This run uses the IHP SG13G2 PDK with a modified .lib file. The gates' delay, capacitance and power values were changed, so the results differ from those of the original IHP SG13G2. The other PDK files (.lef, .gds, wire RC) are unchanged.

$ cat config.mk
export PLATFORM = ihp-sg13g2
export DESIGN_NAME = sine_analyzer
export DESIGN_NICKNAME = d
export VERILOG_FILES = /design/src/rtl/sine_pkg.sv /design/src/rtl/sine_analyzer_crossing_detector.sv /design/src/rtl/sine_analyzer.sv
export SDC_FILE = /design/constraint.sdc
export NUM_CORES = 1
export LEC_CHECK = 0
export ABC_AREA = 1
export BUFFER_PORTS_ARGS = -buffer_cell sg13g2_buf_2
export CORE_UTILIZATION = 23
export DETAILED_ROUTE_END_ITERATION = 12
export HOLD_SLACK_MARGIN = 0.05
export LIB_FILES = /design/modified/sg13g2_stdcell_typ_1p20V_25C.lib
export PLACE_DENSITY = 0.38
export REMOVE_ABC_BUFFERS = 1
export SLEW_MARGIN = 30
export SYNTH_ARGS = -nofsm -noshare
export SYNTH_HDL_FRONTEND = slang
export SYNTH_SLANG_ARGS = --single-unit
export TNS_END_PERCENT = 30
$ cat constraint.sdc
create_clock -name clk_i -period 2.2 [get_ports clk_i]
set_clock_uncertainty 0.15 [all_clocks]
set_input_delay 0.11 -clock clk_i [delete_from_list [all_inputs] [get_ports clk_i]]
set_output_delay 0.11 -clock clk_i [all_outputs]
set_load 0.02 [all_outputs]
$ cat src/rtl/sine_pkg.sv
// Shared definitions for the sine analyzer: hysteresis FSM encoding and mid-scale helper.
package sine_pkg;

  typedef enum logic {
    SEEK_LOW  = 1'b0,
    SEEK_HIGH = 1'b1
  } state_e;

  function automatic int mid(input int size);
    return 1 << (size - 1);
  endfunction

endpackage

$ cat src/rtl/sine_analyzer_crossing_detector.sv
// Hysteresis FSM that strobes `rise_o` combinationally on a valid rising mid-scale crossing.
module crossing_detector
  import sine_pkg::*;
#(
  parameter int SINE_SIZE = 12,
  parameter int HYST      = 16
) (
  input  logic                 clk_i,
  input  logic                 rst_ni,
  input  logic                 sample_valid_i,
  input  logic [SINE_SIZE-1:0] sample_i,
  input  logic                 force_low_i,
  output logic                 rise_o
);

  localparam logic [SINE_SIZE-1:0] TL = SINE_SIZE'(mid(SINE_SIZE) - HYST);
  localparam logic [SINE_SIZE-1:0] TH = SINE_SIZE'(mid(SINE_SIZE) + HYST);

  state_e state_q, state_d;

  always_ff @(posedge clk_i or negedge rst_ni) begin
    if (!rst_ni) state_q <= SEEK_LOW;
    else         state_q <= state_d;
  end

  always_comb begin
    state_d = state_q;
    rise_o  = 1'b0;
    if (sample_valid_i) begin
      unique case (state_q)
        SEEK_LOW:  if (sample_i < TL) state_d = SEEK_HIGH;
        SEEK_HIGH: if (sample_i >= TH) begin
          state_d = SEEK_LOW;
          rise_o  = 1'b1;
        end
        default:   state_d = SEEK_LOW;
      endcase
    end
    // Overflow only happens on non-crossing samples, so forcing never hides a rise.
    if (force_low_i) state_d = SEEK_LOW;
  end

endmodule

$ cat src/rtl/sine_analyzer.sv
// Measures period, peak, trough and amplitude of each sine cycle delimited by rising crossings.
module sine_analyzer
  import sine_pkg::*;
#(
  parameter int SINE_SIZE   = 12,
  parameter int HYST        = 16,
  parameter int PERIOD_SIZE = 16,
  parameter int LOCK_TOL    = 1
) (
  input  logic                   clk_i,
  input  logic                   rst_ni,
  input  logic                   sample_valid_i,
  input  logic [SINE_SIZE-1:0]   sample_i,
  output logic [PERIOD_SIZE-1:0] period_o,
  output logic [SINE_SIZE-1:0]   peak_o,
  output logic [SINE_SIZE-1:0]   trough_o,
  output logic [SINE_SIZE-1:0]   amplitude_o,
  output logic                   result_valid_o,
  output logic                   locked_o,
  output logic                   overflow_o
);

  localparam logic [PERIOD_SIZE-1:0] PMAX = '1;
  localparam logic [PERIOD_SIZE-1:0] TOL  = PERIOD_SIZE'(LOCK_TOL);

  logic                   rise;
  logic                   ovf_now;
  logic [PERIOD_SIZE-1:0] diff;

  logic                   have_prev_q, have_prev_d;
  logic                   have_pp_q, have_pp_d;
  logic [PERIOD_SIZE-1:0] count_q, count_d;
  logic [PERIOD_SIZE-1:0] prev_period_q, prev_period_d;
  logic [SINE_SIZE-1:0]   run_max_q, run_max_d, run_min_q, run_min_d;
  logic [PERIOD_SIZE-1:0] period_q, period_d;
  logic [SINE_SIZE-1:0]   peak_q, peak_d, trough_q, trough_d, amp_q, amp_d;
  logic                   rv_q, rv_d, locked_q, locked_d, ovf_q, ovf_d;

  crossing_detector #(
    .SINE_SIZE (SINE_SIZE),
    .HYST      (HYST)
  ) u_xdet (
    .clk_i          (clk_i),
    .rst_ni         (rst_ni),
    .sample_valid_i (sample_valid_i),
    .sample_i       (sample_i),
    .force_low_i    (ovf_now),
    .rise_o         (rise)
  );

  assign ovf_now = sample_valid_i && !rise && have_prev_q && (count_q == PMAX);
  assign diff    = (count_q >= prev_period_q) ? count_q - prev_period_q
                                              : prev_period_q - count_q;

  always_comb begin
    have_prev_d   = have_prev_q;
    have_pp_d     = have_pp_q;
    count_d       = count_q;
    prev_period_d = prev_period_q;
    run_max_d     = run_max_q;
    run_min_d     = run_min_q;
    period_d      = period_q;
    peak_d        = peak_q;
    trough_d      = trough_q;
    amp_d         = amp_q;
    locked_d      = locked_q;
    rv_d          = 1'b0;
    ovf_d         = 1'b0;
    if (sample_valid_i) begin
      if (rise) begin
        if (have_prev_q) begin
          period_d      = count_q;
          peak_d        = run_max_q;
          trough_d      = run_min_q;
          amp_d         = run_max_q - run_min_q;
          rv_d          = 1'b1;
          locked_d      = have_pp_q && (diff <= TOL);
          prev_period_d = count_q;
          have_pp_d     = 1'b1;
        end
        // The crossing sample seeds the new cycle.
        have_prev_d = 1'b1;
        count_d     = PERIOD_SIZE'(1);
        run_max_d   = sample_i;
        run_min_d   = sample_i;
      end else if (have_prev_q) begin
        if (ovf_now) begin
          ovf_d       = 1'b1;
          have_prev_d = 1'b0;
          have_pp_d   = 1'b0;
          locked_d    = 1'b0;
        end else begin
          count_d = count_q + 1'b1;
          if (sample_i > run_max_q) run_max_d = sample_i;
          if (sample_i < run_min_q) run_min_d = sample_i;
        end
      end
    end
  end

  always_ff @(posedge clk_i or negedge rst_ni) begin
    if (!rst_ni) begin
      have_prev_q   <= 1'b0;
      have_pp_q     <= 1'b0;
      count_q       <= '0;
      prev_period_q <= '0;
      run_max_q     <= '0;
      run_min_q     <= '0;
      period_q      <= '0;
      peak_q        <= '0;
      trough_q      <= '0;
      amp_q         <= '0;
      rv_q          <= 1'b0;
      locked_q      <= 1'b0;
      ovf_q         <= 1'b0;
    end else begin
      have_prev_q   <= have_prev_d;
      have_pp_q     <= have_pp_d;
      count_q       <= count_d;
      prev_period_q <= prev_period_d;
      run_max_q     <= run_max_d;
      run_min_q     <= run_min_d;
      period_q      <= period_d;
      peak_q        <= peak_d;
      trough_q      <= trough_d;
      amp_q         <= amp_d;
      rv_q          <= rv_d;
      locked_q      <= locked_d;
      ovf_q         <= ovf_d;
    end
  end

  assign period_o       = period_q;
  assign peak_o         = peak_q;
  assign trough_o       = trough_q;
  assign amplitude_o    = amp_q;
  assign result_valid_o = rv_q;
  assign locked_o       = locked_q;
  assign overflow_o     = ovf_q;

endmodule

$ cat ihp-sg13g2_excerpts/config.mk
# Excerpt of ihp-sg13g2/config.mk
# A value set with ?= is a default, which the design's own settings replace.
export DONT_USE_CELLS += \
sg13g2_lgcp_1 \
sg13g2_sighold \
sg13g2_slgcp_1 \
sg13g2_dfrbp_2
export IO_PLACER_V ?= Metal2
export IO_PLACER_H ?= Metal3
export MIN_ROUTING_LAYER    ?= Metal2
export MAX_ROUTING_LAYER    ?= Metal5
$ cat ihp-sg13g2_excerpts/tech.lef
# Excerpt of ihp-sg13g2/lef/sg13g2_tech.lef
LAYER Metal1
  TYPE ROUTING ;
  DIRECTION HORIZONTAL ;
  PITCH 0.42 ;
  WIDTH 0.16 ;
END Metal1
LAYER Metal2
  TYPE ROUTING ;
  DIRECTION VERTICAL ;
  PITCH 0.48 ;
  WIDTH 0.20 ;
END Metal2
LAYER Metal3
  TYPE ROUTING ;
  DIRECTION HORIZONTAL ;
  PITCH 0.42 ;
  WIDTH 0.20 ;
END Metal3
LAYER Metal4
  TYPE ROUTING ;
  DIRECTION VERTICAL ;
  PITCH 0.48 ;
  WIDTH 0.20 ;
END Metal4
LAYER Metal5
  TYPE ROUTING ;
  DIRECTION HORIZONTAL ;
  PITCH 0.42 ;
  WIDTH 0.20 ;
END Metal5
# Excerpt of ihp-sg13g2/lef/sg13g2_stdcell.lef
SITE CoreSite
  CLASS CORE ;
  SIZE 0.48 BY 3.78 ;
END CoreSite
$ cat ihp-sg13g2_excerpts/setRC.tcl
# Excerpt of ihp-sg13g2/setRC.tcl
# kohm/um and pF/um, for estimates until the routed wires are extracted.
set_layer_rc -layer Metal2 -resistance 2.53519E-03 -capacitance 1.69121E-04
set_layer_rc -layer Metal3 -resistance 1.54329E-03 -capacitance 1.82832E-04
set_layer_rc -layer Metal4 -resistance 6.31424E-04 -capacitance 1.66454E-04
set_layer_rc -layer Metal5 -resistance 6.84051E-04 -capacitance 8.57431E-05
set_wire_rc -signal -resistance 2.07259E-03 -capacitance 1.73072E-04
set_wire_rc -clock -resistance 2.48603E-03 -capacitance 1.44812E-04
$ cat ihp-sg13g2_excerpts/modified/cells.lib
/* modified .lib (not the original values) */
/* Excerpt of the modified library that the flow read. Cells: for some kinds of gate, the type with
   the most total area after synthesis of the first run. It also covers part of the worst setup path
   after synthesis of the first run. Some of that path's arcs have their delay table, with only the
   index points near the path's slews and loads. Where several tables fit an arc's edges, the
   slowest sets its delay; tables that set no delay on this path are left out. The other tables are
   samples, cut to their first index points. Other cells, attributes and tables are omitted. */
/* /design/modified/sg13g2_stdcell_typ_1p20V_25C.lib (modified) */
library (sg13g2_stdcell_typ_1p20V_25C) {
  delay_model : table_lookup;
  capacitive_load_unit (1,pf);
  leakage_power_unit : "1pW";
  time_unit : "1ns";
  voltage_unit : "1V";
  nom_voltage : 1.2;
  power_lut_template (POWER_7x7ds1) {
    variable_1 : input_transition_time;
    variable_2 : total_output_net_capacitance;
  }
  lu_table_template (TIMING_DELAY_7x7ds1) {
    variable_1 : input_net_transition;
    variable_2 : total_output_net_capacitance;
  }
  power_lut_template (passive_POWER_7x1ds1) {
    variable_1 : input_transition_time;
  }
  cell (sg13g2_a21o_1) {
    area : 12.7008;
    pin (X) {
      direction : "output";
      function : "((A1*A2)+B1)";
      timing () {
        related_pin : "A1";
        timing_sense : positive_unate;
        timing_type : combinational;
        when : "!B1";
        cell_fall (TIMING_DELAY_7x7ds1) {
          index_1 ("0.0186, 0.0966");
          index_2 ("0.001, 0.0234");
          values ( \
            "0.0690235, 0.116753", \
            "0.0914355, 0.139673" \
          );
        }
      }
    }
    pin (A1) {
      direction : "input";
      capacitance : 0.00317957;
    }
    pin (A2) {
      direction : "input";
      capacitance : 0.00328459;
    }
    pin (B1) {
      direction : "input";
      capacitance : 0.00307901;
    }
  }
  cell (sg13g2_a21oi_1) {
    area : 9.072;
    cell_leakage_power : 139.662;
    pin (Y) {
      direction : "output";
      function : "!((A1*A2)+B1)";
      internal_power () {
        related_pin : "B1";
        rise_power (POWER_7x7ds1) {
          index_1 ("0.0186, 0.0966, 0.174");
          index_2 ("0.001, 0.0234");
          values ( \
            "0.00138901, 0.00166615", \
            "0.00135219, 0.00151201", \
            "0.00144758, 0.00146459" \
          );
        }
      }
    }
    pin (A1) {
      direction : "input";
      capacitance : 0.00352629;
    }
    pin (A2) {
      direction : "input";
      capacitance : 0.0035679;
    }
    pin (B1) {
      direction : "input";
      capacitance : 0.0033676;
    }
  }
  cell (sg13g2_and2_1) {
    area : 9.072;
    cell_leakage_power : 184.397;
    pin (X) {
      direction : "output";
      function : "(A*B)";
      timing () {
        related_pin : "A";
        timing_sense : positive_unate;
        timing_type : combinational;
        cell_rise (TIMING_DELAY_7x7ds1) {
          index_1 ("0.0186, 0.0966");
          index_2 ("0.001, 0.0234");
          values ( \
            "0.0716013, 0.145889", \
            "0.106366, 0.181705" \
          );
        }
      }
    }
    pin (A) {
      direction : "input";
      capacitance : 0.00266969;
    }
    pin (B) {
      direction : "input";
      capacitance : 0.00266293;
    }
  }
  cell (sg13g2_buf_1) {
    area : 7.2576;
    cell_leakage_power : 98.1821;
    pin (X) {
      direction : "output";
      function : "A";
    }
    pin (A) {
      direction : "input";
      capacitance : 0.00269343;
    }
  }
  cell (sg13g2_buf_16) {
    area : 45.36;
    pin (X) {
      direction : "output";
      function : "A";
      timing () {
        related_pin : "A";
        timing_sense : positive_unate;
        timing_type : combinational;
        cell_fall (TIMING_DELAY_7x7ds1) {
          index_1 ("0.0186, 0.0966");
          index_2 ("0.001, 0.3744");
          values ( \
            "0.0675415, 0.138629", \
            "0.107168, 0.17964" \
          );
        }
      }
    }
    pin (A) {
      direction : "input";
      capacitance : 0.0202894;
    }
  }
  cell (sg13g2_dfrbpq_1) {
    area : 48.9888;
    cell_leakage_power : 520.726;
    pin (Q) {
      direction : "output";
      function : "IQ";
      timing () {
        related_pin : "CLK";
        timing_sense : non_unate;
        timing_type : rising_edge;
        cell_rise (TIMING_DELAY_7x7ds1) {
          index_1 ("0.0186, 0.0966");
          index_2 ("0.001, 0.0234, 0.039");
          values ( \
            "0.176633, 0.250358, 0.299305", \
            "0.219088, 0.293463, 0.342541" \
          );
        }
      }
    }
    pin (CLK) {
      direction : "input";
      capacitance : 0.00252041;
      internal_power () {
        rise_power (passive_POWER_7x1ds1) {
          index_1 ("0.0186, 0.0966");
          values ( \
            "0.0107154, 0.0103407" \
          );
        }
      }
    }
    pin (D) {
      direction : "input";
      capacitance : 0.00129185;
    }
    pin (RESET_B) {
      direction : "input";
      capacitance : 0.00462886;
    }
    ff (IQ,IQN) {
      clear : "RESET_B'";
      clocked_on : "CLK";
      next_state : "D";
    }
  }
  cell (sg13g2_inv_1) {
    area : 5.4432;
    cell_leakage_power : 96.3949;
    pin (Y) {
      direction : "output";
      function : "!(A)";
    }
    pin (A) {
      direction : "input";
      capacitance : 0.00341227;
    }
  }
  cell (sg13g2_inv_4) {
    area : 10.8864;
    pin (Y) {
      direction : "output";
      function : "!(A)";
      timing () {
        related_pin : "A";
        timing_sense : negative_unate;
        timing_type : combinational;
        cell_rise (TIMING_DELAY_7x7ds1) {
          index_1 ("0.0186, 0.0966");
          index_2 ("0.001, 0.0936");
          values ( \
            "0.0142035, 0.0717482", \
            "0.0264061, 0.1078" \
          );
        }
      }
    }
    pin (A) {
      direction : "input";
      capacitance : 0.0133531;
    }
  }
  cell (sg13g2_mux2_1) {
    area : 18.144;
    cell_leakage_power : 293.143;
    pin (X) {
      direction : "output";
      function : "(!S*A0)+(S*A1)";
      timing () {
        related_pin : "A0";
        timing_sense : positive_unate;
        timing_type : combinational;
        cell_rise (TIMING_DELAY_7x7ds1) {
          index_1 ("0.0186, 0.0966, 0.174");
          index_2 ("0.001, 0.0234");
          values ( \
            "0.0762072, 0.144328", \
            "0.110464, 0.178905", \
            "0.133775, 0.203078" \
          );
        }
      }
    }
    pin (A0) {
      direction : "input";
      capacitance : 0.00247469;
    }
    pin (A1) {
      direction : "input";
      capacitance : 0.0025673;
    }
    pin (S) {
      direction : "input";
      capacitance : 0.00449478;
    }
  }
  cell (sg13g2_nand2_1) {
    area : 7.2576;
    cell_leakage_power : 73.9335;
    pin (Y) {
      direction : "output";
      function : "!(A*B)";
      internal_power () {
        related_pin : "B";
        rise_power (POWER_7x7ds1) {
          index_1 ("0.0186, 0.0966, 0.174");
          index_2 ("0.001, 0.0234");
          values ( \
            "0.00118925, 0.0012792", \
            "0.00109625, 0.00119621", \
            "0.00116717, 0.00115861" \
          );
        }
      }
    }
    pin (A) {
      direction : "input";
      capacitance : 0.00366513;
    }
    pin (B) {
      direction : "input";
      capacitance : 0.00378221;
    }
  }
  cell (sg13g2_nand3_1) {
    area : 9.072;
    pin (Y) {
      direction : "output";
      function : "!(A*B*C)";
      timing () {
        related_pin : "A";
        timing_sense : negative_unate;
        timing_type : combinational;
        cell_fall (TIMING_DELAY_7x7ds1) {
          index_1 ("0.0186, 0.0966, 0.174");
          index_2 ("0.001, 0.0234");
          values ( \
            "0.0347044, 0.142392", \
            "0.0548423, 0.171494", \
            "0.0676502, 0.19934" \
          );
        }
      }
    }
    pin (A) {
      direction : "input";
      capacitance : 0.00365731;
    }
    pin (B) {
      direction : "input";
      capacitance : 0.00382205;
    }
    pin (C) {
      direction : "input";
      capacitance : 0.00378355;
    }
  }
  cell (sg13g2_nor2_1) {
    area : 7.2576;
    cell_leakage_power : 72.1434;
    pin (Y) {
      direction : "output";
      function : "!(A+B)";
    }
    pin (A) {
      direction : "input";
      capacitance : 0.00374004;
    }
    pin (B) {
      direction : "input";
      capacitance : 0.00359044;
    }
  }
  cell (sg13g2_nor3_2) {
    area : 16.3296;
    pin (Y) {
      direction : "output";
      function : "!(A+B+C)";
      timing () {
        related_pin : "C";
        timing_sense : negative_unate;
        timing_type : combinational;
        cell_rise (TIMING_DELAY_7x7ds1) {
          index_1 ("0.0186, 0.0966, 0.174, 0.3294");
          index_2 ("0.001, 0.0468");
          values ( \
            "0.0402792, 0.220568", \
            "0.0604888, 0.24607", \
            "0.0728983, 0.2727", \
            "0.0899476, 0.324343" \
          );
        }
      }
    }
    pin (A) {
      direction : "input";
      capacitance : 0.00708442;
    }
    pin (B) {
      direction : "input";
      capacitance : 0.00707471;
    }
    pin (C) {
      direction : "input";
      capacitance : 0.00685338;
    }
  }
  cell (sg13g2_o21ai_1) {
    area : 9.072;
    cell_leakage_power : 134.238;
    pin (Y) {
      direction : "output";
      function : "!((A1+A2)*B1)";
      timing () {
        related_pin : "A1";
        timing_sense : negative_unate;
        timing_type : combinational;
        cell_rise (TIMING_DELAY_7x7ds1) {
          index_1 ("0.0186, 0.0966, 0.174");
          index_2 ("0.001, 0.0234, 0.039");
          values ( \
            "0.0761993, 0.254935, 0.377322", \
            "0.108697, 0.291876, 0.414586", \
            "0.129828, 0.323492, 0.446651" \
          );
        }
      }
    }
    pin (A1) {
      direction : "input";
      capacitance : 0.00276467;
    }
    pin (A2) {
      direction : "input";
      capacitance : 0.00273929;
    }
    pin (B1) {
      direction : "input";
      capacitance : 0.0026319;
    }
  }
  cell (sg13g2_or2_1) {
    area : 9.072;
    cell_leakage_power : 109.15;
    pin (X) {
      direction : "output";
      function : "(A+B)";
      timing () {
        related_pin : "A";
        timing_sense : positive_unate;
        timing_type : combinational;
        cell_rise (TIMING_DELAY_7x7ds1) {
          index_1 ("0.0186, 0.0966, 0.174");
          index_2 ("0.001, 0.0234, 0.039");
          values ( \
            "0.052421, 0.113777, 0.15417", \
            "0.0869833, 0.148826, 0.189268", \
            "0.109272, 0.171924, 0.212327" \
          );
        }
      }
    }
    pin (A) {
      direction : "input";
      capacitance : 0.00283906;
    }
    pin (B) {
      direction : "input";
      capacitance : 0.00264169;
    }
  }
  cell (sg13g2_xnor2_1) {
    area : 14.5152;
    cell_leakage_power : 202.558;
    pin (Y) {
      direction : "output";
      function : "!(A^B)";
      timing () {
        related_pin : "A";
        timing_sense : non_unate;
        timing_type : combinational;
        cell_rise (TIMING_DELAY_7x7ds1) {
          index_1 ("0.0186, 0.0966, 0.174");
          index_2 ("0.001, 0.0234, 0.039");
          values ( \
            "0.0516763, 0.177094, 0.26253", \
            "0.0778409, 0.207654, 0.293435", \
            "0.0940948, 0.234049, 0.320571" \
          );
        }
      }
    }
    pin (A) {
      direction : "input";
      capacitance : 0.00517205;
    }
    pin (B) {
      direction : "input";
      capacitance : 0.00468125;
    }
  }
}
The following results are with the modified .lib, not the original.
Yosys cells after proc, flatten, opt, wreduce, memory -nomap -nowiden:

Index checks and enable logic that the tools add are counted.

* mux-type cells: 36
* eq/ne operators: 2
* order comparisons: 6
* bitwise logic cells: 1
* $add $sub $neg: 4
* reduce and logical (&&, ||, !) cells: 15

Operators with widths (count)
* 2-to-1 mux 12 bit: 8
* 2-to-1 mux 16 bit: 4
* subtractor 16 bit: 2
* 2-to-1 mux 1 bit: 23
* adder 16 x 1 -> 16 bit (second input constant): 1
* equality test 16 bit (second input constant): 1
* >= comparator 16 bit: 1
* <= comparator 16 x 1 -> 1 bit (second input constant): 1
* >= comparator 12 bit (second input constant): 1
* greater-than comparator 12 bit: 1
* < comparator 12 x 11 -> 1 bit (second input constant): 1
* < comparator 12 bit: 1
* subtractor 12 bit: 1
* nonzero test 2 bit: 5
* AND reduction 3 bit: 3
* AND reduction 4 bit: 2
* logical AND 1 bit: 4
* != test 2 bit (second input constant): 1
* case mux 1 bit (2 select lines): 1
* zero test 1 bit: 1
* NOT 1 bit: 1

* word-level logic and storage cells: 77
* register bits after elaboration: 98

Depth between registers and ports, before layout:

Gate-level depths: netlist of the first run.

* depth in word-level cells: 12
* mapped depth: 24
* gate-level depth less buffers: 24

Cells and area by module:

Synthesis of the first run repeated with hierarchy kept, for this count alone.

* cell total of the unflattened synthesis: 877
* area total of the unflattened synthesis: 11117.5 um^2

Modules (own cells, without submodules)
* sine_analyzer: times used 1, cells an instance 854, sequential area each 4751.9 um^2, area an instance 10874.4 um^2
* crossing_detector: times used 1, cells an instance 23, sequential area each 49.0 um^2, area an instance 243.1 um^2

Least setup slack after synthesis of the first run:

Ideal clock, no wire load.

* kind: register to register
* from: register count_q[1]
* to: register run_max_q[4]
* stages on the path, launching flop included: 18
* path slack: 0.260 ns
* buffers on the path: 3
* arrival time: 1.654 ns
* library setup time: 0.136 ns
* cells stage by stage: dfrbpq_1 > nand4_1 > nor3_2 > nor2b_2 > nand3_1 > nand2b_2 > nor3_2 > nand2_2 > nor3_2 > nand2_2 > inv_4 > nor2_2 > buf_8 > a21o_1 > buf_8 > buf_16 > nor2_2 > a21oi_1

* cells in the longest elaborated chain, start to end: 4

Ends and longest elaborated chain
* start: declaration: line sine_analyzer.sv:32 `logic [PERIOD_SIZE-1:0] count_q, count_d;`
* start signal: assignment: line sine_analyzer.sv:119 `count_q <= count_d;`
* equality test 16 bit: line sine_analyzer.sv:51 `assign ovf_now = sample_valid_i && !rise && have_prev_q && (count_q == PMAX);`
* logical AND 1 bit: line sine_analyzer.sv:51
* != test 2 bit (no source line)
* AND reduction 4 bit (no source line)
* end signal: assignment: line sine_analyzer.sv:121 `run_max_q <= run_max_d;`
* end: declaration: line sine_analyzer.sv:34 `logic [SINE_SIZE-1:0] run_max_q, run_max_d, run_min_q, run_min_d;`

Every way passes these cells.
A chain may end at the register's enable or synchronous reset.

Worst setup path in the final report of the first run:

* from: register count_q[9]
* to: register locked_q (netlist: locked_o)

* cells in the longest elaborated chain, start to end: 6

Ends and longest elaborated chain
* subtractor 16 bit (tied with other cells): line sine_analyzer.sv:53 `: prev_period_q - count_q;`
* 2-to-1 mux 16 bit: line sine_analyzer.sv:52 `assign diff = (count_q >= prev_period_q) ? count_q - prev_period_q`
* <= comparator 16 x 1 -> 1 bit: line sine_analyzer.sv:77 `locked_d = have_pp_q && (diff <= TOL);`
* logical AND 1 bit: line sine_analyzer.sv:77
* 2-to-1 mux 1 bit: line sine_analyzer.sv:71 `if (have_prev_q) begin`
* 2-to-1 mux 1 bit: line sine_analyzer.sv:70 `if (rise) begin`
* end signal: assignment: line sine_analyzer.sv:128 `locked_q <= locked_d;`
* end: declaration: line sine_analyzer.sv:37 `logic rv_q, rv_d, locked_q, locked_d, ovf_q, ovf_d;`

Several ways; a longest one is shown, not always the timed one. The select of a mux whose other input is x is not followed.

Use of the excerpt's cells after synthesis of the first run:

Cells by type
* dfrbpq_1: count 98, total area 4800.9 um^2
* nand2_1: count 200, total area 1451.5 um^2
* a21oi_1: count 107, total area 970.7 um^2
* nor2_1: count 130, total area 943.5 um^2
* inv_1: count 120, total area 653.2 um^2
* nand3_1: count 63, total area 571.5 um^2
* a21o_1: count 14, total area 177.8 um^2
* xnor2_1: count 11, total area 159.7 um^2
* o21ai_1: count 16, total area 145.2 um^2
* buf_1: count 14, total area 101.6 um^2
* buf_16: count 2, total area 90.7 um^2
* nor3_2: count 4, total area 65.3 um^2
* and2_1: count 3, total area 27.2 um^2
* mux2_1: count 1, total area 18.1 um^2
* or2_1: count 2, total area 18.1 um^2
* inv_4: count 1, total area 10.9 um^2
* types not in the excerpt (19): count 113, total area 1224.2 um^2
* all cells: count 899, total area 11430.2 um^2

Cell delays on the worst setup path before layout of the first run:

Ideal clock, no wire load.

* kind: register to register
* launch clock arrival: 0.0000 ns

Arcs
* dfrbpq_1: arc CLK to Q, transitions rise to rise, input slew 0.0000 ns, fanout 6, output load 0.0220 pF, arc delay 0.2354 ns, arrival at the output 0.2354 ns
* nand4_1: arc A to Y, transitions rise to fall, input slew 0.1103 ns, fanout 4, output load 0.0176 pF, arc delay 0.1792 ns, arrival at the output 0.4146 ns
* nor3_2: arc C to Y, transitions fall to rise, input slew 0.1811 ns, fanout 4, output load 0.0135 pF, arc delay 0.1288 ns, arrival at the output 0.5434 ns
* nor2b_2: arc B_N to Y, transitions rise to rise, input slew 0.1223 ns, fanout 2, output load 0.0076 pF, arc delay 0.1258 ns, arrival at the output 0.6692 ns
* nand3_1: arc A to Y, transitions rise to fall, input slew 0.0496 ns, fanout 2, output load 0.0065 pF, arc delay 0.0702 ns, arrival at the output 0.7394 ns
* nand2b_2: arc A_N to Y, transitions fall to fall, input slew 0.0649 ns, fanout 2, output load 0.0104 pF, arc delay 0.1014 ns, arrival at the output 0.8408 ns
* nor3_2: arc C to Y, transitions fall to rise, input slew 0.0443 ns, fanout 3, output load 0.0146 pF, arc delay 0.1010 ns, arrival at the output 0.9417 ns
* nand2_2: arc A to Y, transitions rise to fall, input slew 0.1122 ns, fanout 2, output load 0.0100 pF, arc delay 0.0599 ns, arrival at the output 1.0016 ns
* nor3_2: arc C to Y, transitions fall to rise, input slew 0.0454 ns, fanout 3, output load 0.0144 pF, arc delay 0.1004 ns, arrival at the output 1.1020 ns
* nand2_2: arc A to Y, transitions rise to fall, input slew 0.1112 ns, fanout 1, output load 0.0131 pF, arc delay 0.0665 ns, arrival at the output 1.1685 ns
* inv_4: arc A to Y, transitions fall to rise, input slew 0.0518 ns, fanout 3, output load 0.0144 pF, arc delay 0.0292 ns, arrival at the output 1.1977 ns
* nor2_2: arc B to Y, transitions rise to fall, input slew 0.0239 ns, fanout 2, output load 0.0137 pF, arc delay 0.0328 ns, arrival at the output 1.2304 ns
* buf_8: arc A to X, transitions fall to fall, input slew 0.0325 ns, fanout 10, output load 0.0379 pF, arc delay 0.0885 ns, arrival at the output 1.3189 ns
* a21o_1: arc A1 to X, transitions fall to fall, input slew 0.0322 ns, fanout 1, output load 0.0100 pF, arc delay 0.0922 ns, arrival at the output 1.4111 ns
* buf_8: arc A to X, transitions fall to fall, input slew 0.0361 ns, fanout 6, output load 0.0539 pF, arc delay 0.0964 ns, arrival at the output 1.5075 ns
* buf_16: arc A to X, transitions fall to fall, input slew 0.0385 ns, fanout 10, output load 0.0642 pF, arc delay 0.0898 ns, arrival at the output 1.5973 ns
* nor2_2: arc B to Y, transitions fall to rise, input slew 0.0305 ns, fanout 1, output load 0.0034 pF, arc delay 0.0364 ns, arrival at the output 1.6337 ns
* a21oi_1: arc B1 to Y, transitions rise to fall, input slew 0.0340 ns, fanout 1, output load 0.0013 pF, arc delay 0.0205 ns, arrival at the output 1.6542 ns

* arrival time: 1.6542 ns
* data required time: 1.9143 ns
* path slack: 0.2601 ns

The following results are with the modified .lib, not the original.
==> run_results.csv, run 1 <==
group,metric,value,unit
run,drv_cap,0,
routing,drc,0,
routing,wl_per_cell,26.0,um
global_route,antenna_found_initial,0,
synth,synthMuxAreaShare,0.159,%
power_and_ir_drop,power.total,0.00803,W
finish,nets,1066,
routing,vias,5984,
critical_path,endpoint_kind,"register",
worst_hold_path,hold_path.class,"in -> async",
critical_path,cp.required,2.27,ns
floorplanning,die_height,258,um
timing,setup_viol,0,
place,port_buffers,69,
synth,synth_compound_area_share,13.4,%
routing,firstDrtPassIters,4,
floorplanning,core_area,48700,sq um
clock_network,worstSkewPairLatency,0.35,ns
critical_path,rr_startpoint,"count_q[9]",
finish,antenna_cells,0,
clock_network,h-tree-depth,4,
finish,fillCellCount,3444,
synth,syn_area,11400,sq um
clock_network,path_clk_slew,0.03,ns
finish,drive_gt1_share,15.1,%
power_and_ir_drop,vdd_drop_max,0.00511,V
global_route,grt_max_degree,17,
timing,finalCritPeriodShare,89.8,%
timing,relSlewSlack,89.5,%
synth,avgSynthCellArea,12.7,sq um
critical_path,crit_type,"reg -> reg",
synth,yosysWarnings,1,
timing,whs,0.0688,ns
timing,worst_slew_pin_slew,0.263,ns
synth,synth_cell_types,35,
routing,initialDrtViolationCount,234,
routing,dr_wl_metal3,12500,um
global_route,grt_use_total,5.62,%
critical_path,cp.arrival,2.05,ns
clock_network,cts_made_buffers,17,
run_status,violations,"fanout limit",
clock_network,cts_root_buf,"buf_8",
floorplanning,start_util,23.5,%
floorplanning,rows,58,
place,hpwl,22700,um
power_and_ir_drop,leakagePower,1950,nW
routing,wirelength_metal2,14900,um
global_route,overflow,0,
finish,area_growth,18.4,%
global_route,first_global_vias,6296,
finish,design_area,13500,sq um
synth,ys.flop_type,"dfrbpq_1",
synth,synth_cells,899,
floorplanning,fp.dieW,258,um
critical_path,start_kind,"register",
routing,drt.antenna.violating_nets,0,
floorplanning,tap-cell-count,0,
critical_path,rrSetupSlack,0.22,ns
clock_network,cts_tree,"done",
finish,final_common_cell,"nand2_1",
synth,synthSimpleGateAreaFrac,33.4,%
routing,vias_per_cell,5.63,
routing,top_layer,"Metal4",
synth,seq_area_frac_synth,42.0,%
run_status,status,"complete, but fails checks",
place,place_ws,-0.0546,ns
floorplanning,die_area,66500,sq um
power_and_ir_drop,pwr_density_cell,593,nW/um^2
place,gp_congestion,0.495,
timing,min_period,1.98,ns
finish,mostFrequentLayoutCells,"nand2_1 (193), nor2_1 (127), inv_1 (117)",
timing,drv_fanout,1,
critical_path,cp_max_fo,6,
finish,instances_no_fill,1063,
critical_path,crit_start,"count_q[9]",
timing,fmax,506,MHz
routing,wl_metal4,215,um
global_route,grt_first_pass_wirelength,42700,um
synth,synth-seq-cells,98,
synth,synth_comb_area_leader,"simple AND/OR/NAND/NOR gates",
synth,synth_xor_area_share,1.90,%
timing,setup_slack,0.224,ns
place,placed_area,12300,sq um
clock_network,clock_sinks,98,
timing,rsz0062_at_grt,"false",
place,dp.cells,1014,
routing,drt_wl_total,27600,um
timing,hold_violations,0,
clock_network,cts_max_path_buffers,2,
timing,report.final.slew_viol_count,0,
floorplanning,io_pins,70,
[cells by family (layout without fill, tap and decap cells)]
kind of cell	Yosys count	count (layout)
mux	1	1
compound gates	157	157
flops	98	98
xor+xnor	15	15
buf+inv	153	317
simple gates	475	475
[cell type report]
type                            instances  area (sq um)  share of cell area [%]
Inverter                              128           720                    5.32
Timing Repair Buffer                  158          1510                    11.2
Clock buffer                           31           851                    6.29
Multi-Input combinational cell        648          5630                    41.6
Sequential cell                        98          4820                    35.6
[where the power goes]
| part | internal [W] | switching, W |
|---|---|---|
| Combinational | 0.000842 | 0.00171 |
| Sequential | 0.00310 | 0.000381 |
| Clock | 0.00139 | 0.000602 |
| Total | 0.00533 | 0.00269 |
[state kept, by name, summed over array words and instances (netlist names), 12 cells and up]
signal       count
amplitude_o     12
count_q         16
peak_o          12
period_o        16
run_max_q       12
run_min_q       12
trough_o        12
[path summary, 6_finish.rpt]
check,cells after the start,endpoint
setup / recovery,18,locked_o
hold / removal,2,run_min_q[1]
setup reg to reg,18,locked_o
hold reg to reg,2,count_q[6]
max in group asynchronous,4,amplitude_o[7]
min in group clk_i,2,count_q[6]
[critical path, stage by stage, from the launching register on]
cell and delay, ns:
dfrbpq_1 0.27, nor2_1 0.10, nor2_1 0.14, nand2_1 0.09, nor2b_1 0.10, nor2b_2 0.16
nand2_2 0.09, nand2_2 0.05, buf_4 0.12, nor2_1 0.04, nor2_1 0.10, a21oi_1 0.07
nor2_1 0.06, nand3_1 0.09, nor2b_1 0.07, nand2_1 0.04, nand2_1 0.04, nand2_1 0.04
nand2_1 0.02
[what timing repair did]
action	4_1_cts	5_1_grt
setup buffers	0	6
pin swaps	0	2
setup endpoints to repair	1	1
hold endpoints to repair	31	0
hold buffers	13	0
gates resized for setup	1	31
[layer usage]
| metal | vias to the layer above | track usage (%) |
|---|---|---|
| Metal3 | 54 | 9.37 |
| Metal5 | - | 0 |
| Metal4 | 0 | 0 |
| Metal1 | 3299 | - |
| Metal2 | 2631 | 13.5 |
[cells in the mapped netlist (12+ instances only)]
cell type,n,area share [%]
nor2b_1,12,0.95
nand2b_1,15,1.2
a21o_1,14,1.6
nand3_1,63,5.0
inv_1,120,5.7
nor3_1,12,0.95
dfrbpq_1,98,42
a21oi_1,107,8.5
buf_1,14,0.89
a22oi_1,14,1.3
nand2_1,200,13
o21ai_1,16,1.3
nor2_1,130,8.3
[through the flow]
stage          TNS [ns]  util, %
2_1_floorplan    -67.27        -
3_3_place_gp    -0.0550     25.3
3_5_place_dp    -0.0546     25.3
4_1_cts               0     27.5
5_1_grt               0     27.8
6_report              0     27.8
No activity file was read; power rests on OpenSTA's default activity.
==> run 2, diff against run 1 <==
Settings changed: SYNTH_HIERARCHICAL from default to 1.
The following results are with the modified .lib, not the original.
==> run 2 against run 1 <==
The run still ends with fanout limit unresolved. Hold slack improved by 0.085 ns. Power increased by 32%. Combinational power increased by 89%. Largest power group is now combinational cells. Design area grew 3.0%. Critical path depth rose by 6. Via count rose by 0.15%. Utilization rose by 1.7 points. Register-to-register slack worse by 0.18 ns. Largest cell class unchanged.
==> run_results.csv, run 2 <==
group,metric,value,unit
run_status,status,"complete, but fails checks",
run_status,violations,"fanout limit",
timing,setup_slack,0.0443,ns
synth,ys.flop_type,"dfrbpq_1",
timing,hold_violations,0,
synth,seq_area_frac_synth,43.2,%
clock_network,path_clk_slew,0.03,ns
timing,relSlewSlack,87.4,%
floorplanning,start_util,23.5,%
global_route,first_global_vias,6187,
critical_path,endpoint_kind,"register",
global_route,grtUsagemetal4,0,%
critical_path,cp.depth,24,
timing,whs,0.154,ns
routing,firstDrtPassIters,4,
routing,wl_per_cell,23.1,um
routing,drt_wl_total,25800,um
floorplanning,core_area,47300,sq um
finish,area_growth,25.4,%
synth,synthMuxAreaShare,0,%
worst_hold_path,min_delay_path_depth,2,
place,place_ws,0.00500,ns
power_and_ir_drop,pwr_density_cell,758,nW/um^2
synth,yosys-top-cells-count,"nand2_1 (173), nor2_1 (152), inv_1 (124)",
synth,yosys-top-cells-area,"dfrbpq_1 (43%), nand2_1 (11%), nor2_1 (9.9%), a21oi_1 (8.8%), inv_1 (6.1%)",
finish,multiInputGateArea,5400,sq um
finish,final_common_cell,"nand2_1",
finish,nets,1120,
timing,min_period,2.16,ns
critical_path,rrSetupSlack,0.04,ns
critical_path,cp.required,2.26,ns
floorplanning,io_pins,70,
timing,finalCritPeriodShare,98.0,%
routing,initialDrtViolationCount,189,
clock_network,h-tree-depth,4,
timing,report.final.slew_viol_count,0,
finish,regArea,4800,sq um
critical_path,path_delay_family,"simple AND/OR/NAND/NOR gates",
routing,vias,5993,
critical_path,max_stage_delay,0.21,ns
finish,antenna_cells,0,
run,drv_cap,0,
clock_network,clock_sinks,98,
global_route,grt_max_degree,17,
clock_network,cts_root_buf,"buf_8",
clock_network,worstSkewPairLatency,0.35,ns
routing,drt.antenna.violating_nets,0,
routing,vias_per_cell,5.37,
timing,drv_fanout,1,
global_route,busiest_layer,"Metal2",
clock_network,cts_max_path_buffers,2,
routing,drc,0,
floorplanning,fp.dieW,255,um
clock_network,cts_made_buffers,17,
place,port_buffers,69,
synth,avgSynthCellArea,12.7,sq um
critical_path,worstPathCellList,"buf_2 -> nand2_2 -> nor2_2 -> nand2_2 -> nor2_2 -> nand2_2 -> nor2_2 -> nand2_2 -> nor2_2 -> nand2_2 -> nor2_2 -> inv_2 -> nor2_2 -> inv_2 -> nor2_2 -> nand2_2 -> nor2_2 -> nand2_2 -> nand2b_2 -> nand2_2 -> nand2b_2 -> buf_8 -> nor2_2 -> a21oi_1",
synth,synth_top_cell_by_area,"dfrbpq_1",
place,hpwl,21100,um
floorplanning,tap-cell-count,0,
place,gp_congestion,0.487,
floorplanning,die_height,255,um
worst_hold_path,hold_path.class,"reg -> reg",
critical_path,worst-path-buf-inv,4,
power_and_ir_drop,vdd_drop_max,0.0203,V
finish,fin_util,29.5,%
routing,dr_wl_metal3,11800,um
synth,synth_cells,877,
global_route,grt_use_total,5.26,%
global_route,grt_first_pass_wirelength,39400,um
synth,synth_compound_area_share,14.5,%
finish,drive_gt1_share,14.4,%
global_route,grt_use_metal2,12.5,%
synth,syn_area,11100,sq um
timing,worst_slew_pin_slew,0.315,ns
timing,rsz0062_at_grt,"true",
floorplanning,rows,57,
power_and_ir_drop,leakagePower,1860,nW
critical_path,cp_common_cell,"nor2_2",
power_and_ir_drop,power.total,0.0106,W
critical_path,start_kind,"register",
timing,setup_viol,0,
synth,synth-seq-cells,98,
global_route,overflow,0,
critical_path,cp_max_fo,8,
critical_path,crit_type,"reg -> reg",
synth,yosysMostFrequentCell,"nand2_1",
timing,fmax,464,MHz
synth,yosys.area.top_type_share,43.2,%
finish,fillCellCount,3313,
synth,synth_comb_area_leader,"simple AND/OR/NAND/NOR gates",
critical_path,cp.arrival,2.22,ns
finish,mostFrequentLayoutCells,"nand2_1 (173), nor2_1 (141), buf_1 (136)",
floorplanning,die_area,65000,sq um
routing,wl_metal4,181,um
synth,synthSimpleGateAreaFrac,31.4,%
critical_path,rr_worst_depth,24,
global_route,antenna_found_initial,0,
critical_path,cp_slowest_cell,"dfrbpq_1",
routing,wirelength_metal2,13800,um
synth,synth_xor_area_share,2.09,%
synth,yosysWarnings,4,
global_route,grt.metal3_usage,8.87,%
synth,synth_cell_types,29,
clock_network,cts_tree,"done",
## run 2: cell types whose count changed after synthesis, moves of 4 or more
cell,before,now
inv_1,120,124
inv_2,7,3
a22oi_1,14,29
nor2_1,130,152
nor3_1,12,3
o21ai_1,16,28
nand2_1,200,173
a21o_1,14,4
a221oi_1,5,1
nand2_2,5,13
nand2b_1,15,31
nand3_1,63,41
nor4_1,5,0
## run 2: power by group
part / internal (W) / switching (W) / total, W
registers: 0.00338 / 0.000373 / 0.00376
clock network: 0.00139 / 0.000594 / 0.00199
logic: 0.00164 / 0.00319 / 0.00483
total: 0.00642 / 0.00416 / 0.0106
## run 2: logic make-up after synthesis
family          Yosys count
buf+inv                 151
compound gates          170
flops                    98
simple gates            442
xor+xnor                 16
## run 2: final timing paths
check	start	end
min	amplitude_o[9]	amplitude_o[9]
max reg2reg	count_q[0]	run_min_q[2]
min reg2reg	amplitude_o[9]	amplitude_o[9]
max	count_q[0]	run_min_q[2]
max in group asynchronous	rst_ni	period_o[7]
min in group asynchronous	rst_ni	trough_o[8]
## run 2: area by class of cell
cell class | count | area share [%]
Multi-Input combinational cell | 628 | 38.7
Clock buffer | 31 | 6.10
Inverter | 128 | 5.11
Sequential cell | 98 | 34.4
Timing Repair Buffer | 232 | 15.6
## run 2: repair_timing
item / CTS / global route
pin swaps: 0 / 11
setup endpoints to repair: 3 / 43
endpoints found under the hold margin: 33 / 0
setup buffers: 0 / 35
hold buffers: 14 / 0
resized for setup: 1 / 38
## run 2: per-stage QoR
stage          setup TNS, ns  instances  cell area (sq um)
2_1_floorplan         -48.04        854              10800
3_3_place_gp               0       1038              12400
3_5_place_dp               0       1038              12400
4_1_cts                    0       1083              13500
5_1_grt                -4.34       1117              13900
6_report                   0       1117              13900
## run 2: layer usage
| layer | vias to the layer above | share of wire [%] |
|---|---|---|
| Metal1 | 3339 | - |
| Metal5 | - | 0 |
| Metal3 | 37 | 46 |
| Metal2 | 2617 | 53 |
| Metal4 | 0 | 0.70 |
## run 2: worst min-delay path, delay by kind of cell, from the launching register on
| family | cells | cell delay (ns) |
|---|---|---|
| flops | 1 | 0.20 |
| buf+inv | 1 | 0.03 |
| compound gates | 1 | 0.03 |
==> run 3, diff against run 2 <==
Clock period 2.2 ns to 2.05 ns, I/O delays scaled along.
The following results are with the modified .lib, not the original.
==> run 3 against run 2 <==
The flow still finishes with violations (fanout limit). Power up 10%. Global-route usage rose by 0.27 points. Design area rose by 0.65%. Count of clock-buffer cells in the layout unchanged. Combinational power increased by 12%. Register-to-register slack improved by 0.03 ns. Worst setup slack improved by 0.032 ns. Via count fell by 1.4%. Non-clock buffer count is 13 lower. Clock power is 9.5% higher. Utilization rose by 0.19 points. Highest routed layer unchanged.
==> run_results.csv, run 3 (synthesis results as in run 2) <==
group,metric,value,unit
timing,whs,0.153,ns
power_and_ir_drop,switching_power,0.00472,W
timing,relSlewSlack,87.6,%
routing,vias,5910,
place,placed_area,12500,sq um
place,place_ws,-0.0143,ns
critical_path,endpoint_kind,"register",
global_route,first_global_vias,6279,
timing,drv_fanout,1,
power_and_ir_drop,power.total,0.0117,W
power_and_ir_drop,pwr_density_cell,831,nW/um^2
floorplanning,rows,57,
floorplanning,io_pins,70,
timing,hold_violations,0,
global_route,grt_first_pass_wirelength,41400,um
timing,setup_slack,0.0766,ns
power_and_ir_drop,seqPwrFrac,35.1,%
floorplanning,core_area,47300,sq um
power_and_ir_drop,leakagePower,1860,nW
routing,wl_per_cell,24.2,um
finish,mostFrequentLayoutCells,"nand2_1 (160), nor2_1 (129), buf_1 (118)",
finish,design_area,14000,sq um
place,hpwl,21200,um
floorplanning,die_height,255,um
global_route,antenna_found_initial,0,
worst_hold_path,hold_path.class,"reg -> reg",
timing,rsz0062_at_grt,"true",
clock_network,cts_max_path_buffers,2,
routing,drt.antenna.violating_nets,0,
timing,fmax,507,MHz
critical_path,cp.arrival,2.04,ns
critical_path,start_kind,"register",
run_status,violations,"fanout limit",
finish,drive_gt1_share,19.3,%
critical_path,cp.required,2.12,ns
power_and_ir_drop,vdd_drop_max,0.0264,V
finish,nets,1107,
finish,area_growth,26.3,%
place,gp_congestion,0.485,
critical_path,cp_max_fo,8,
routing,initialDrtViolationCount,159,
run,drv_cap,0,
routing,wirelength_metal2,14400,um
place,port_buffers,69,
timing,setup_viol,0,
floorplanning,fp.dieW,255,um
routing,wl_metal4,124,um
routing,dr_wl_metal3,12200,um
timing,report.final.slew_viol_count,0,
critical_path,worstPathCellList,"nand2_2 -> nor2_2 -> nand2_2 -> nor2_2 -> nand2_2 -> nor2_2 -> nand2_2 -> nor2_2 -> nand2_2 -> nor2_2 -> inv_2 -> nor2_2 -> inv_2 -> nor2_2 -> nand2_2 -> nor2_2 -> nand2_2 -> nand2b_2 -> nand2_2 -> nand2_2 -> buf_8 -> nor2_2 -> a21oi_1",
critical_path,crit_type,"reg -> reg",
power_and_ir_drop,share_comb_of_total_power,46.2,%
floorplanning,die_area,65000,sq um
finish,fillCellCount,3322,
clock_network,cts_tree,"done",
routing,drc,0,
finish,fin_util,29.7,%
clock_network,cts_made_buffers,17,
global_route,grt_max_degree,17,
routing,drt_wl_total,26700,um
floorplanning,start_util,23.5,%
global_route,overflow,0,
timing,min_period,1.97,ns
finish,final_common_cell,"nand2_1",
power_and_ir_drop,p_clk_share,18.7,%
routing,vias_per_cell,5.35,
critical_path,max_stage_delay,0.24,ns
timing,finalCritPeriodShare,96.3,%
finish,antenna_cells,0,
floorplanning,tap-cell-count,0,
timing,worst_slew_pin_slew,0.312,ns
critical_path,rrSetupSlack,0.08,ns
clock_network,h-tree-depth,4,
clock_network,clock_sinks,98,
run_status,status,"complete, but fails checks",
routing,firstDrtPassIters,4,
critical_path,cp_slowest_cell,"dfrbpq_2",
clock_network,cts_root_buf,"buf_8",
clock_network,path_clk_slew,0.03,ns
power_and_ir_drop,p_int,0.00694,W
clock_network,worstSkewPairLatency,0.35,ns
global_route,grt_use_total,5.53,%
power_and_ir_drop,p_sw_share,40.5,%
-- run 3: path summary, 6_finish.rpt --
kind,startpoint,to,cells after the start
worst max-delay path,count_q[1],run_max_q[11],23
worst min-delay path,have_pp_q,have_pp_q,2
worst max register to register,count_q[1],run_max_q[11],23
worst min register to register,have_pp_q,have_pp_q,2
max in group asynchronous,rst_ni,count_q[9],5
min in group asynchronous,rst_ni,peak_o[9],2
-- run 3: power by group through the flow --
stage	logic (W)	clock network (W)	registers (W)
global placement	0.00514	0	0.00408
CTS	0.00516	0.00224	0.00406
detailed placement	0.00507	0	0.00409
finish	0.00539	0.00218	0.00410
global route	0.00610	0.00232	0.00419
floorplan	0.00290	0	0.00426
-- run 3: worst max-delay path: cells and delay by family, from the launching register on --
kind / cells / cell delay (ns)
AOI/OAI and AO/OA: 1 / 0.05
buffers and inverters: 3 / 0.21
DFF: 1 / 0.24
and+or+nand+nor: 19 / 1.20
-- run 3: repair_timing --
| action | CTS | global route |
|---|---|---|
| setup buffers | 0 | 17 |
| hold buffers | 14 | 0 |
| gates resized for setup | 4 | 76 |
| endpoints found under the setup margin | 1 | 39 |
| endpoints found under the hold margin | 37 | 0 |
| gates cloned | 0 | 0 |
| pin swaps | 0 | 13 |
-- run 3: area by class of cell --
class	count	area [sq um]	area share, %
multi-input cells	628	5510	39.2
flip-flops and latches	98	4830	34.4
repair buffers	219	2130	15.1
clock buffers	31	851	6.06
inverters	128	724	5.16
-- run 3: metal layers --
metal   share of wire (%)  track usage, %
Metal5                  0               0
Metal4               0.46               0
Metal3                 46            9.45
Metal2                 54            13.0
-- run 3: through the flow --
stage / cells / TNS (ns)
after global routing: 1104 / -1.28
after detailed placement: 1042 / -0.0143
after global placement: 1042 / -0.0517
final: 1104 / 0
after CTS: 1087 / 0
after floorplan: 854 / -57.22
